File: config.mk
export PLATFORM = ihp-sg13g2
export DESIGN_NAME = constant_addition_sequencer
export DESIGN_NICKNAME = d
export VERILOG_FILES = /design/src/rtl/constant_addition_sequencer.sv
export SDC_FILE = /design/constraint.sdc
export NUM_CORES = 1
export LEC_CHECK = 0
export ABC_AREA = 1
export BUFFER_PORTS_ARGS = -buffer_cell sg13g2_buf_4
export CORE_AREA = 18 18 421 424
export DETAILED_ROUTE_END_ITERATION = 6
export DIE_AREA = 0 0 439 442
export PLACE_DENSITY = 0.42
export SLEW_MARGIN = 20
export SYNTH_ARGS = -nofsm -noshare
export SYNTH_HDL_FRONTEND = slang
export SYNTH_SLANG_ARGS = --single-unit
File: constraint.sdc
create_clock -name clock_i -period 1.45 [get_ports clock_i]
set_clock_uncertainty 0.2 [all_clocks]
set_input_delay 0.29 -clock clock_i [delete_from_list [all_inputs] [get_ports clock_i]]
set_output_delay 0.29 -clock clock_i [all_outputs]
set_load 0.005 [all_outputs]
File: src/rtl/constant_addition_sequencer.sv
// Round driver for the ASCON permutation p^a / p^b.
// Owns the permutation state register and the round counter, applies the
// round-constant addition (p_C) and feeds the result to the substitution layer.
// Optional feature: define PERM_ABORT_EN to add an abort_i input that drops a
// running permutation back to IDLE, keeping the partial state.

package ascon_pack;
   typedef struct packed {
      logic [63:0] x0;
      logic [63:0] x1;
      logic [63:0] x2;
      logic [63:0] x3;
      logic [63:0] x4;
   } type_state;
endpackage

module constant_addition_sequencer
   import ascon_pack::*;
#(
   parameter int unsigned NB_ROUNDS_A = 12,
   parameter int unsigned NB_ROUNDS_B = 6
) (
   input  logic       clock_i,
   input  logic       resetb_i,
   input  logic       start_i,
   input  logic       mode_i,
`ifdef PERM_ABORT_EN
   input  logic       abort_i,
`endif
   input  type_state  state_i,
   output type_state  state_to_sbox_o,
   input  type_state  state_from_diff_i,
   output type_state  state_o,
   output logic [3:0] round_o,
   output logic       busy_o,
   output logic       done_o
);

   // The constant index always ends at 11, so a shorter permutation starts later.
   localparam logic [3:0] RoundStartA = 4'(12 - NB_ROUNDS_A);
   localparam logic [3:0] RoundStartB = 4'(12 - NB_ROUNDS_B);
   localparam logic [3:0] RoundLast   = 4'd11;

   typedef enum logic [0:0] {StIdle, StRun} fsm_e;

   fsm_e       fsm_q, fsm_d;
   type_state  state_q, state_d;
   logic [3:0] round_q, round_d;
   logic       done_q, done_d;
   logic [7:0] round_const;
   logic       abort;

`ifdef PERM_ABORT_EN
   assign abort = abort_i;
`else
   assign abort = 1'b0;
`endif

   // State, round counter and done pulse registers with synchronous reset.
   always_ff @(posedge clock_i) begin
      if (!resetb_i) begin
         fsm_q   <= StIdle;
         state_q <= '0;
         round_q <= '0;
         done_q  <= 1'b0;
      end else begin
         fsm_q   <= fsm_d;
         state_q <= state_d;
         round_q <= round_d;
         done_q  <= done_d;
      end
   end

   // Next-state logic: load on accepted start, one round per cycle while running.
   always_comb begin
      fsm_d   = fsm_q;
      state_d = state_q;
      round_d = round_q;
      done_d  = 1'b0;
      unique case (fsm_q)
         StIdle: begin
            if (start_i) begin
               state_d = state_i;
               round_d = mode_i ? RoundStartB : RoundStartA;
               fsm_d   = StRun;
            end
         end
         StRun: begin
            if (abort) begin
               // Partial state is kept for inspection; no completion pulse.
               fsm_d = StIdle;
            end else begin
               state_d = state_from_diff_i;
               if (round_q == RoundLast) begin
                  fsm_d  = StIdle;
                  done_d = 1'b1;
               end else begin
                  round_d = round_q + 4'd1;
               end
            end
         end
         default: fsm_d = StIdle;
      endcase
   end

   // Round constant addition into x2; valid in every state, including IDLE.
   always_comb begin
      round_const        = {4'hF - round_q, round_q};
      state_to_sbox_o    = state_q;
      state_to_sbox_o.x2 = state_q.x2 ^ {56'h0, round_const};
   end

   assign state_o = state_q;
   assign round_o = round_q;
   assign busy_o  = (fsm_q == StRun);
   assign done_o  = done_q;

endmodule

==> qor.txt, run 1 <==
Run status: finished, final reports clean
Predominant post-synthesis flop cell: dfrbpq_1
Overall via count from detail_route: 19.9k
Transition time at the pin with the least slew margin: 0.295 ns
HP Class: in -> reg
Die Y: 442 µm
Category of cells accounting for the largest share of critical-path delay: buffers and inverters
Pins over their fanout limit: 0
Total routed wirelength: 164 mm
Number of tap cells inserted: 0
Number of failing hold endpoints at the final stage: 0
PnR Total Power: 27.9 mW
Crit Path Class: reg -> reg
Total number of yosys warnings: 1
Final setup violating endpoints: 0
Reg-to-reg critical path endpoint: state_o[224]
Synth cell types: 24
Leakage Power: 7000 nW
Overall Global Routing Usage: 10.4%
Vias in the first global route: 21.4k
CTS tree: built
Metal3 Wirelength: 77.8 mm
Root Driver: buf_16
Clock-pin slew of the registers on the worst-case setup and hold paths: 0.03 ns
Hold wc startpoint: state_i[150]
RSZ-0062 raised after global routing: yes
TritonCTS Buffers: 50
Routed len/inst: 43.7 µm
Layout cell share with drive strength beyond 1: 46.9%
Area growth, synth to finish: 99.1%
Number of instances in the synthesized netlist: 1796
RD Place Congestion: 0.675
Wire length on Metal4: 2.86 mm
Depth of the most critical reg-to-reg path: 11
Count of fill cells added during filler insertion: 10.1k
Total DRC errors in the routed layout: 0
Placed Instance Area: 50800 µm²
Effective utilization at floorplan: 19.0%
Number of stages on the worst hold path: 3
Worst-skew pair later-pin latency: 0.29 ns
FF-to-FF setup slack: 0.04 ns
Average vias per placed instance: 5.29
Area of the core: 163000 µm²
Req. time, crit path: 1.42 ns
Final layout net count: 4404
Element type at the critical path end: flip-flop
DP Wirelength: 142 mm
Pin count of the biggest net entering global routing: 9
Initial antenna violation count: 0
Clock tree sinks: 326
Worst supply voltage drop on vdd: 12600 µV
Highest-delay cell along the critical path: dfrbpq_2
Worst slew margin relative to its limit: 88.2%
Syn_area_per_cell: 17.3 µm²
FF-to-FF Start: busy_o
Cell Pwr Density: 452 nW/µm²
Sequential element share of the synthesized area: 51.5%
Arrival time at the worst endpoint: 1.38 ns
CP max FO: 8
Ant. Diodes: 0
Number of violations reported at the end of detailed-routing iteration 0: 1152
Port Buf Inserts: 1289
Clock tree buffer depth: 3
Flops & latches, synth: 326
Cell mode on critical path: buf_16
Wire length of the first global-routing pass: 217 mm
Ratio of final minimum period to clock period: 97.1%
Non-filler cells in the finished layout: 3767
F_max: 710 MHz
Total global routing overflow: 0
Number of slew-limit violations in the final report: 0
Critical path depth in cells: 11
Utilization after layout: 37.9%
Total of max-cap violations: 0
Remaining antenna violation count after routing: 0
Combined area of the multi-input logic cells: 10400 µm²
Number of levels the H-tree was split into: 3
Die width: 439 µm
Number of top-level design ports: 1290
Floorplan row count: 107
Number of iterations in the first detailed-routing pass: 5
Instance count after placement with tap cells included: 3236
Critical path buffer and inverter count: 8
Post-layout instance area: 61700 µm²
Category of the worst setup path launch point: flip-flop
Minimum clock period: 1.41 ns
Mapped cell area: 31000 µm²
Cell Chain, Critical Path: buf_8, nor2b_2, buf_2, buf_16, buf_16, buf_16, buf_16, buf_16, buf_1, a221oi_1, nor2_2
Worst Hold End: state_o[150]
Delay of the slowest critical-path stage: 0.19 ns
Wire length the detailed router placed on Metal2: 83.8 mm
Die Footprint: 194000 µm²
Area taken by flip-flops and latches: 16000 µm²
[synth_stat cells (2+ instances only)]
master / count / area share, %
nor2_2: 101 / 3.5
buf_8: 37 / 2.8
nor2b_1: 23 / 0.67
buf_1: 339 / 7.9
nand3_1: 2 / 0.059
a221oi_1: 119 / 5.6
nand2_1: 212 / 5.0
nor3_1: 2 / 0.059
buf_4: 38 / 1.8
buf_16: 11 / 1.6
nand2_2: 2 / 0.070
nor2_1: 27 / 0.63
a21oi_1: 203 / 5.9
nor2b_2: 101 / 4.1
buf_2: 35 / 1.0
a22oi_1: 201 / 7.0
dfrbpq_1: 326 / 52
inv_1: 5 / 0.088
xnor2_1: 4 / 0.19
xor2_1: 4 / 0.19
[sequential cells by signal (all words and copies together) (netlist names)]
register and flops:
busy_o 1, state_o 320, round_o 4, done_o 1
[cell usage in the layout, fill, tap and decap left out]
master,n
buf_4,1311
dlygate4sd3_1,459
tiehi,326
dfrbpq_1,322
nand2_1,206
a22oi_1,201
a21oi_1,184
buf_1,120
a221oi_1,119
nor2b_2,107
nor2_2,101
buf_2,78
buf_16,72
buf_8,64
nor2_1,27
a21oi_2,19
nor2b_1,17
nand2_2,8
inv_1,7
xnor2_1,4
xor2_1,4
dfrbpq_2,4
nand3_1,2
nor3_1,2
inv_16,1
nand2b_1,1
o21ai_1,1
[worst min-delay path, cell delays in order]
cell and delay (ns):
buf_4 0.06, a22oi_1 0.08, a21oi_1 0.08
[repair_timing]
| action | 4_1_cts | 5_1_grt |
|---|---|---|
| cloned | 0 | 0 |
| setup buffers | 11 | 7 |
| hold buffers | 459 | 0 |
| resized for setup | 31 | 88 |
| pin swaps | 6 | 20 |
| hold endpoints to repair | 243 | 0 |
| setup endpoints to repair | 89 | 166 |
[per-stage QoR]
step / hold slack (ns) / setup TNS, ns / setup WS (ns)
4_1_cts: 0.0000637 / -0.327 / -0.0674
3_5_place_dp: 0.118 / -17.74 / -0.580
6_report: 0.0543 / 0 / 0.0421
3_3_place_gp: 0.113 / -4.74 / -0.119
5_1_grt: 0.00330 / -1.24 / -0.0973
2_1_floorplan: 0.0960 / 0 / 0.326
[where the power goes]
group	internal, mW	switching (mW)
Combinational	3.51	2.07
Sequential	12.9	0.555
Clock	5.72	3.09
[cell type report]
cell class	count	area share, %
Inverter	6	0.100
Timing Repair Buffer	2047	49.1
Multi-Input combinational cell	1003	16.9
Tie cell	326	3.83
Sequential cell	326	25.9
Clock buffer	57	4.19
Clock inverter	2	0.0176
[kinds of logic (layout without fill, tap and decap cells)]
group,Yosys count,after routing,share of synthesized area [%]
xor gates and xnor gates,8,8,0.375
DFF,326,326,51.5
AOI/OAI and AO/OA,524,524,18.6
other,1,326,0.0234
buffers and inverters,466,2112,15.3
and+or+nand+nor,471,471,14.2
[routing by layer]
metal | up-vias | global-route usage (%) | share of wire (%)
Metal5 | - | 0 | 0.015
Metal4 | 6 | 0.176 | 1.7
Metal3 | 370 | 17.8 | 47
Metal2 | 9649 | 24.3 | 51
Metal1 | 9921 | - | -
[worst max path at each step]
stage,start,to,slack (ns)
finish,busy_o,state_o[224],0.04
global route,busy_o,state_o[224],-0.1
CTS,busy_o,busy_o,-0.07
detailed placement,start_i,state_o[121],-0.58
global placement,start_i,state_o[286],-0.12
floorplan,start_i,state_o[13],0.33
(Power assumes the default switching activity.)
==> run 2: changes to the inputs <==
Settings changed: REMOVE_ABC_BUFFERS from default to 1.
==> run 2 against run 1 <==
  * Sequential cell count is the same
  * Sequential power is essentially flat
  * Die area is the same
  * Clock-buffer cell count is the same
  * Setup slack gained 0.0021 ns
  * First-iteration DRC count shrank 0.87%
  * Core utilization shrank 0.40 points
  * Worst hold slack gained 0.0075 ns
  * Clock power is essentially flat
  * Register-to-register slack is essentially flat
  * Cell count shrank 0.29%
  * Critical endpoint is now state_o[282]
==> qor.txt, run 2 (synthesis gave the netlist of run 1 again) <==
Worst slew margin relative to its limit: 89.9% (was 88.2%)
Port Buf Inserts: 1289 (unchanged)
Ant. Diodes: 0 (unchanged)
Reg-to-reg critical path endpoint: state_o[282] (was state_o[224])
Clock-pin slew of the registers on the worst-case setup and hold paths: 0.03 ns (about the same)
Number of levels the H-tree was split into: 3 (unchanged)
Area of the core: 163000 µm² (unchanged)
RSZ-0062 raised after global routing: yes (unchanged)
Ratio of final minimum period to clock period: 97.0% (was 97.1%)
Overall Global Routing Usage: 10.4% (about the same)
FF-to-FF setup slack: 0.04 ns (about the same)
Instance count after placement with tap cells included: 3252 (was 3236)
Commonest non-fill, non-tap cell in the layout: buf_4 (unchanged)
Clock group share of total power: 31.6% (about the same)
Run status: finished, final reports clean (unchanged)
Number of violations reported at the end of detailed-routing iteration 0: 1142 (was 1152)
Die Footprint: 194000 µm² (unchanged)
Number of tap cells inserted: 0 (unchanged)
Req. time, crit path: 1.41 ns (was 1.42 ns)
Int Pwr: 22.1 mW (was 22.2 mW)
CTS tree: built (unchanged)
Cell Pwr Density: 454 nW/µm² (was 452 nW/µm²)
Number of failing hold endpoints at the final stage: 0 (unchanged)
Sequential fraction of design power: 48.4% (about the same)
Portion of total power attributed to combinational logic: 20.0% (about the same)
Count of fill cells added during filler insertion: 10.2k (was 10.1k)
Leakage Power: 7010 nW (was 7000 nW)
Minimum clock period: 1.41 ns (about the same)
Pin count of the biggest net entering global routing: 9 (unchanged)
Area taken by flip-flops and latches: 16000 µm² (about the same)
Hold wc startpoint: state_i[153] (was state_i[150])
Total DRC errors in the routed layout: 0 (unchanged)
Overall via count from detail_route: 19.7k (was 19.9k)
Pins over their fanout limit: 0 (unchanged)
Root Driver: buf_16 (unchanged)
Die width: 439 µm (unchanged)
Number of stages on the worst hold path: 3 (unchanged)
Total of max-cap violations: 0 (unchanged)
Final setup violating endpoints: 0 (unchanged)
Number of iterations in the first detailed-routing pass: 5 (unchanged)
Clock tree buffer depth: 3 (unchanged)
HP Class: in -> reg (unchanged)
Crit Path Class: reg -> reg (unchanged)
F_max: 711 MHz (was 710 MHz)
Average vias per placed instance: 5.24 (was 5.29)
Depth of the most critical reg-to-reg path: 9 (was 11)
Combined area of the multi-input logic cells: 10300 µm² (was 10400 µm²)
Most used cells in the layout excluding fill and tap cells: buf_4, dlygate4sd3_1, tiehi, dfrbpq_1, nand2_1 (unchanged)
Max FFs per register: 320 (unchanged)
TritonCTS Buffers: 50 (unchanged)
Routed len/inst: 43.3 µm (was 43.7 µm)
Number of slew-limit violations in the final report: 0 (unchanged)
Total global routing overflow: 0 (unchanged)
Worst-skew pair later-pin latency: 0.28 ns (was 0.29 ns)
Die Y: 442 µm (unchanged)
Switching share of power: 20.4% (was 20.5%)
Transition time at the pin with the least slew margin: 0.252 ns (was 0.295 ns)
Initial antenna violation count: 0 (unchanged)
Total routed wirelength: 163 mm (was 164 mm)
Setup ws final: 0.0442 ns (was 0.0421 ns)
Effective utilization at floorplan: 19.0% (unchanged)
Pre-CTS setup slack: -0.343 ns (was -0.580 ns)
Clock tree sinks: 326 (unchanged)
Layout cell share with drive strength beyond 1: 46.2% (was 46.9%)
Arrival time at the worst endpoint: 1.37 ns (was 1.38 ns)
Element type at the critical path end: flip-flop (unchanged)
Sw Pwr: 5.66 mW (was 5.72 mW)
Final layout net count: 4394 (was 4404)
Remaining antenna violation count after routing: 0 (unchanged)
Wire length of the first global-routing pass: 217 mm (about the same)
Floorplan row count: 107 (unchanged)
Worst supply voltage drop on vdd: 17400 µV (was 12600 µV)
Number of top-level design ports: 1290 (unchanged)
Non-filler cells in the finished layout: 3756 (was 3767)
Category of the worst setup path launch point: flip-flop (unchanged)
FF-to-FF Start: busy_o (unchanged)
RD Place Congestion: 0.659 (was 0.675)
DP Wirelength: 142 mm (about the same)
Vias in the first global route: 21.6k (was 21.4k)
Worst Hold End: state_o[153] (was state_o[150])
Area growth, synth to finish: 97.0% (was 99.1%)
CP max FO: 8 (unchanged)
[run 2: repair_timing]
item | in CTS | in global routing
endpoints found under the setup margin | 69 | 85
setup buffers | 4 | 6
hold endpoints to repair | 237 | 1
cloned | 0 | 0
pin swaps | 4 | 11
gates resized for setup | 22 | 29
hold buffers | 437 | 1
[run 2: power by group through the flow]
stage          sequential (mW)  combinational, mW  clock [mW]
4_1_cts                   13.4               5.54        8.93
3_5_place_dp              13.5               4.70           0
3_3_place_gp              13.5               4.69           0
6_report                  13.4               5.55        8.78
5_1_grt                   13.5               5.93        9.28
2_1_floorplan             13.4               1.43           0
[run 2: stage by stage]
stage / setup TNS (ns) / utilization (%) / hold WS [ns] / total power [mW] / instance area (µm²)
global route: -0.176 / 37.5 / 0.00153 / 28.7 / 61100
finish: 0 / 37.5 / 0.0617 / 27.8 / 61100
global placement: -0.784 / 31.2 / 0.115 / 18.2 / 50800
floorplan: -2026.87 / - / 0.110 / 14.8 / 28700
detailed placement: -13.73 / 31.3 / 0.116 / 18.2 / 50900
CTS: -0.00202 / 37.3 / 0.0000343 / 27.9 / 60800
[run 2: area by class of cell]
| type | instances | area share [%] |
|---|---|---|
| clock buffers | 57 | 4.23 |
| clock inverters | 1 | 0.0119 |
| inverters | 6 | 0.0743 |
| multi-input cells | 1003 | 16.8 |
| flip-flops and latches | 326 | 26.2 |
| tie cells | 326 | 3.87 |
| repair buffers | 2037 | 48.8 |
[run 2: worst max-delay path by stage]
stage | startpoint | to | slack [ns] | cells past startpoint
after floorplan | busy_o | state_o[104] | -6.30 | 3
after global placement | start_i | state_o[296] | -0.06 | 7
after detailed placement | start_i | state_o[282] | -0.34 | 9
after CTS | busy_o | state_o[275] | -0.002 | 9
after global routing | busy_o | state_o[282] | -0.05 | 9
final | busy_o | state_o[282] | 0.04 | 9
[run 2: routing by layer]
| metal | wire, µm | global-route usage, % | up-vias |
|---|---|---|---|
| Metal1 | - | - | 9892 |
| Metal2 | 84500 | 24.5 | 9453 |
| Metal3 | 75400 | 17.5 | 331 |
| Metal4 | 2780 | 0.176 | 2 |
| Metal5 | 33 | 0 | - |
[run 2: worst max-delay path: stages, from the launching register on]
cell and delay (ns):
dfrbpq_1 0.18, buf_8 0.10, nor2b_2 0.05, buf_1 0.09, buf_8 0.11, buf_8 0.10, buf_8 0.08, buf_8 0.08
a22oi_1 0.18, a21oi_1 0.11
==> run 3: changes to the inputs <==
Settings changed: CORE_AREA 18 18 421 424 to 18 18 428 431, DIE_AREA 0 0 439 442 to 0 0 446 449, PLACE_DENSITY 0.42 to 0.41.
==> run 3 against run 2 <==
  * Sequential cell count is the same
  * Die area grew 3.2%
  * Register-to-register slack hardly changed
  * Sequential power is essentially flat
  * Critical path depth decreased by 1
  * Design area increased by 0.33%
  * Clock power hardly changed
  * Via count rose by 0.20%
  * First-iteration DRC count fell by 8.4%
  * Routed wire length grew 2.5%
==> qor.txt, run 3 (synthesis gave the netlist of run 1 again) <==
HP Class: in -> reg (unchanged)
Top layer reached by signal wires: Metal4 (was Metal5)
Overall via count from detail_route: 19.7k (about the same)
Total global routing overflow: 0 (unchanged)
Pins over their fanout limit: 0 (unchanged)
Commonest non-fill, non-tap cell in the layout: buf_4 (unchanged)
Average vias per placed instance: 5.30 (was 5.24)
Post-layout instance area: 61300 µm² (was 61100 µm²)
Category of the worst setup path launch point: flip-flop (unchanged)
Die width: 446 µm (was 439 µm)
Instance count after placement with tap cells included: 3229 (was 3252)
Clock tree sinks: 326 (unchanged)
Non-filler cells in the finished layout: 3718 (was 3756)
Clock tree buffer depth: 3 (unchanged)
Ant. Diodes: 0 (unchanged)
Root Driver: buf_16 (unchanged)
Arrival time at the worst endpoint: 1.37 ns (about the same)
Final setup violating endpoints: 0 (unchanged)
Metal3 Wirelength: 77.3 mm (was 75.4 mm)
Most used cells in the layout excluding fill and tap cells: buf_4, dlygate4sd3_1, tiehi, dfrbpq_1, nand2_1 (unchanged)
Worst slew margin relative to its limit: 87.1% (was 89.9%)
Total routed wirelength: 167 mm (was 163 mm)
Effective utilization at floorplan: 18.4% (was 19.0%)
Wire length of the first global-routing pass: 218 mm (was 217 mm)
Minimum clock period: 1.41 ns (about the same)
Layout cell share with drive strength beyond 1: 47.1% (was 46.2%)
Remaining antenna violation count after routing: 0 (unchanged)
Final layout net count: 4356 (was 4394)
PnR Total Power: 27.9 mW (was 27.8 mW)
Number of slew-limit violations in the final report: 0 (unchanged)
Die Footprint: 200000 µm² (was 194000 µm²)
Wire length the detailed router placed on Metal2: 86.8 mm (was 84.5 mm)
Overall Global Routing Usage: 10.3% (was 10.4%)
Number of iterations in the first detailed-routing pass: 5 (unchanged)
Number of stages on the worst hold path: 3 (unchanged)
Total DRC errors in the routed layout: 0 (unchanged)
Pre-CTS setup slack: -0.349 ns (was -0.343 ns)
Cell Pwr Density: 455 nW/µm² (was 454 nW/µm²)
Die Y: 449 µm (was 442 µm)
Element type at the critical path end: flip-flop (unchanged)
Number of levels the H-tree was split into: 3 (unchanged)
Routed len/inst: 44.8 µm (was 43.3 µm)
Total of max-cap violations: 0 (unchanged)
F_max: 708 MHz (was 711 MHz)
Post-Route Setup TNS: 0 ns (unchanged)
RSZ-0062 raised after global routing: yes (unchanged)
Number of tap cells inserted: 0 (unchanged)
Number of top-level design ports: 1290 (unchanged)
Depth of the most critical reg-to-reg path: 8 (was 9)
Area of the core: 169000 µm² (was 163000 µm²)
CTS tree: built (unchanged)
TritonCTS Buffers: 50 (unchanged)
Clock-pin slew of the registers on the worst-case setup and hold paths: 0.03 ns (about the same)
Ratio of final minimum period to clock period: 97.5% (was 97.0%)
Wire length on Metal4: 2.69 mm (was 2.78 mm)
Max FFs per register: 320 (unchanged)
Setup ws final: 0.0368 ns (was 0.0442 ns)
Initial antenna violation count: 0 (unchanged)
DP Wirelength: 146 mm (was 142 mm)
Crit Path Class: reg -> reg (unchanged)
Pin count of the biggest net entering global routing: 9 (unchanged)
Transition time at the pin with the least slew margin: 0.323 ns (was 0.252 ns)
Placed Instance Area: 50700 µm² (was 50900 µm²)
Run status: finished, final reports clean (unchanged)
Req. time, crit path: 1.41 ns (about the same)
Vias in the first global route: 21.4k (was 21.6k)
Number of violations reported at the end of detailed-routing iteration 0: 1046 (was 1142)
Number of failing hold endpoints at the final stage: 0 (unchanged)
CP max FO: 6 (was 8)
Worst supply voltage drop on vdd: 21000 µV (was 17400 µV)
Port Buf Inserts: 1289 (unchanged)
Area growth, synth to finish: 97.6% (was 97.0%)
RD Place Congestion: 0.633 (was 0.659)
Floorplan row count: 109 (was 107)
Utilization after layout: 36.3% (was 37.5%)
Worst-skew pair later-pin latency: 0.29 ns (was 0.28 ns)
Final-layout worst hold slack: 0.0594 ns (was 0.0617 ns)
Leakage Power: 7360 nW (was 7010 nW)
==> run 3: cell types whose count changed in the layout (fill, tap and decap cells not counted), sizes merged <==
cell,delta
dlygate4sd3,-35
buf,-3
==> run 3: final cells by class <==
cell class,count,area [µm²]
tie cells,326,2370
clock buffers,57,2590
flip-flops and latches,326,16000
multi-input cells,1003,10300
inverters,6,61.7
repair buffers,1999,30000
clock inverters,1,7.26
fillers,10700,107000
==> run 3: repair_timing <==
action	CTS	global route
resized for setup	41	87
endpoints found under the setup margin	138	181
endpoints found under the hold margin	217	1
cloned	0	0
hold buffers	402	1
setup buffers	14	15
pin swaps	13	42
==> run 3: path summary, 6_finish.rpt <==
path                      from      endpoint  slack, ns
hold reg to reg   state_o[158]  state_o[158]       0.12
setup / recovery        busy_o  state_o[293]       0.04
hold / removal     state_i[96]   state_o[96]       0.06
setup reg to reg        busy_o  state_o[293]       0.04
==> run 3: power by group <==
| part | switching [mW] | internal (mW) | total (mW) |
|---|---|---|---|
| Clock | 3.04 | 5.72 | 8.76 |
| Sequential | 0.507 | 12.9 | 13.4 |
| Combinational | 2.17 | 3.52 | 5.69 |
| Total | 5.72 | 22.2 | 27.9 |
==> run 3: worst max-delay path, stage by stage, from the launching register on <==
cell      delay [ns]
dfrbpq_2        0.23
buf_8           0.10
nor2b_2         0.06
buf_8           0.11
buf_16          0.09
buf_16          0.07
buf_8           0.07
a221oi_1        0.26
nor2_1          0.08
==> run 3: metal layers <==
layer / track usage, % / vias up
Metal5: 0 / -
Metal3: 17.4 / 327
Metal2: 24.1 / 9566
Metal4: 0.134 / 0
Metal1: - / 9825
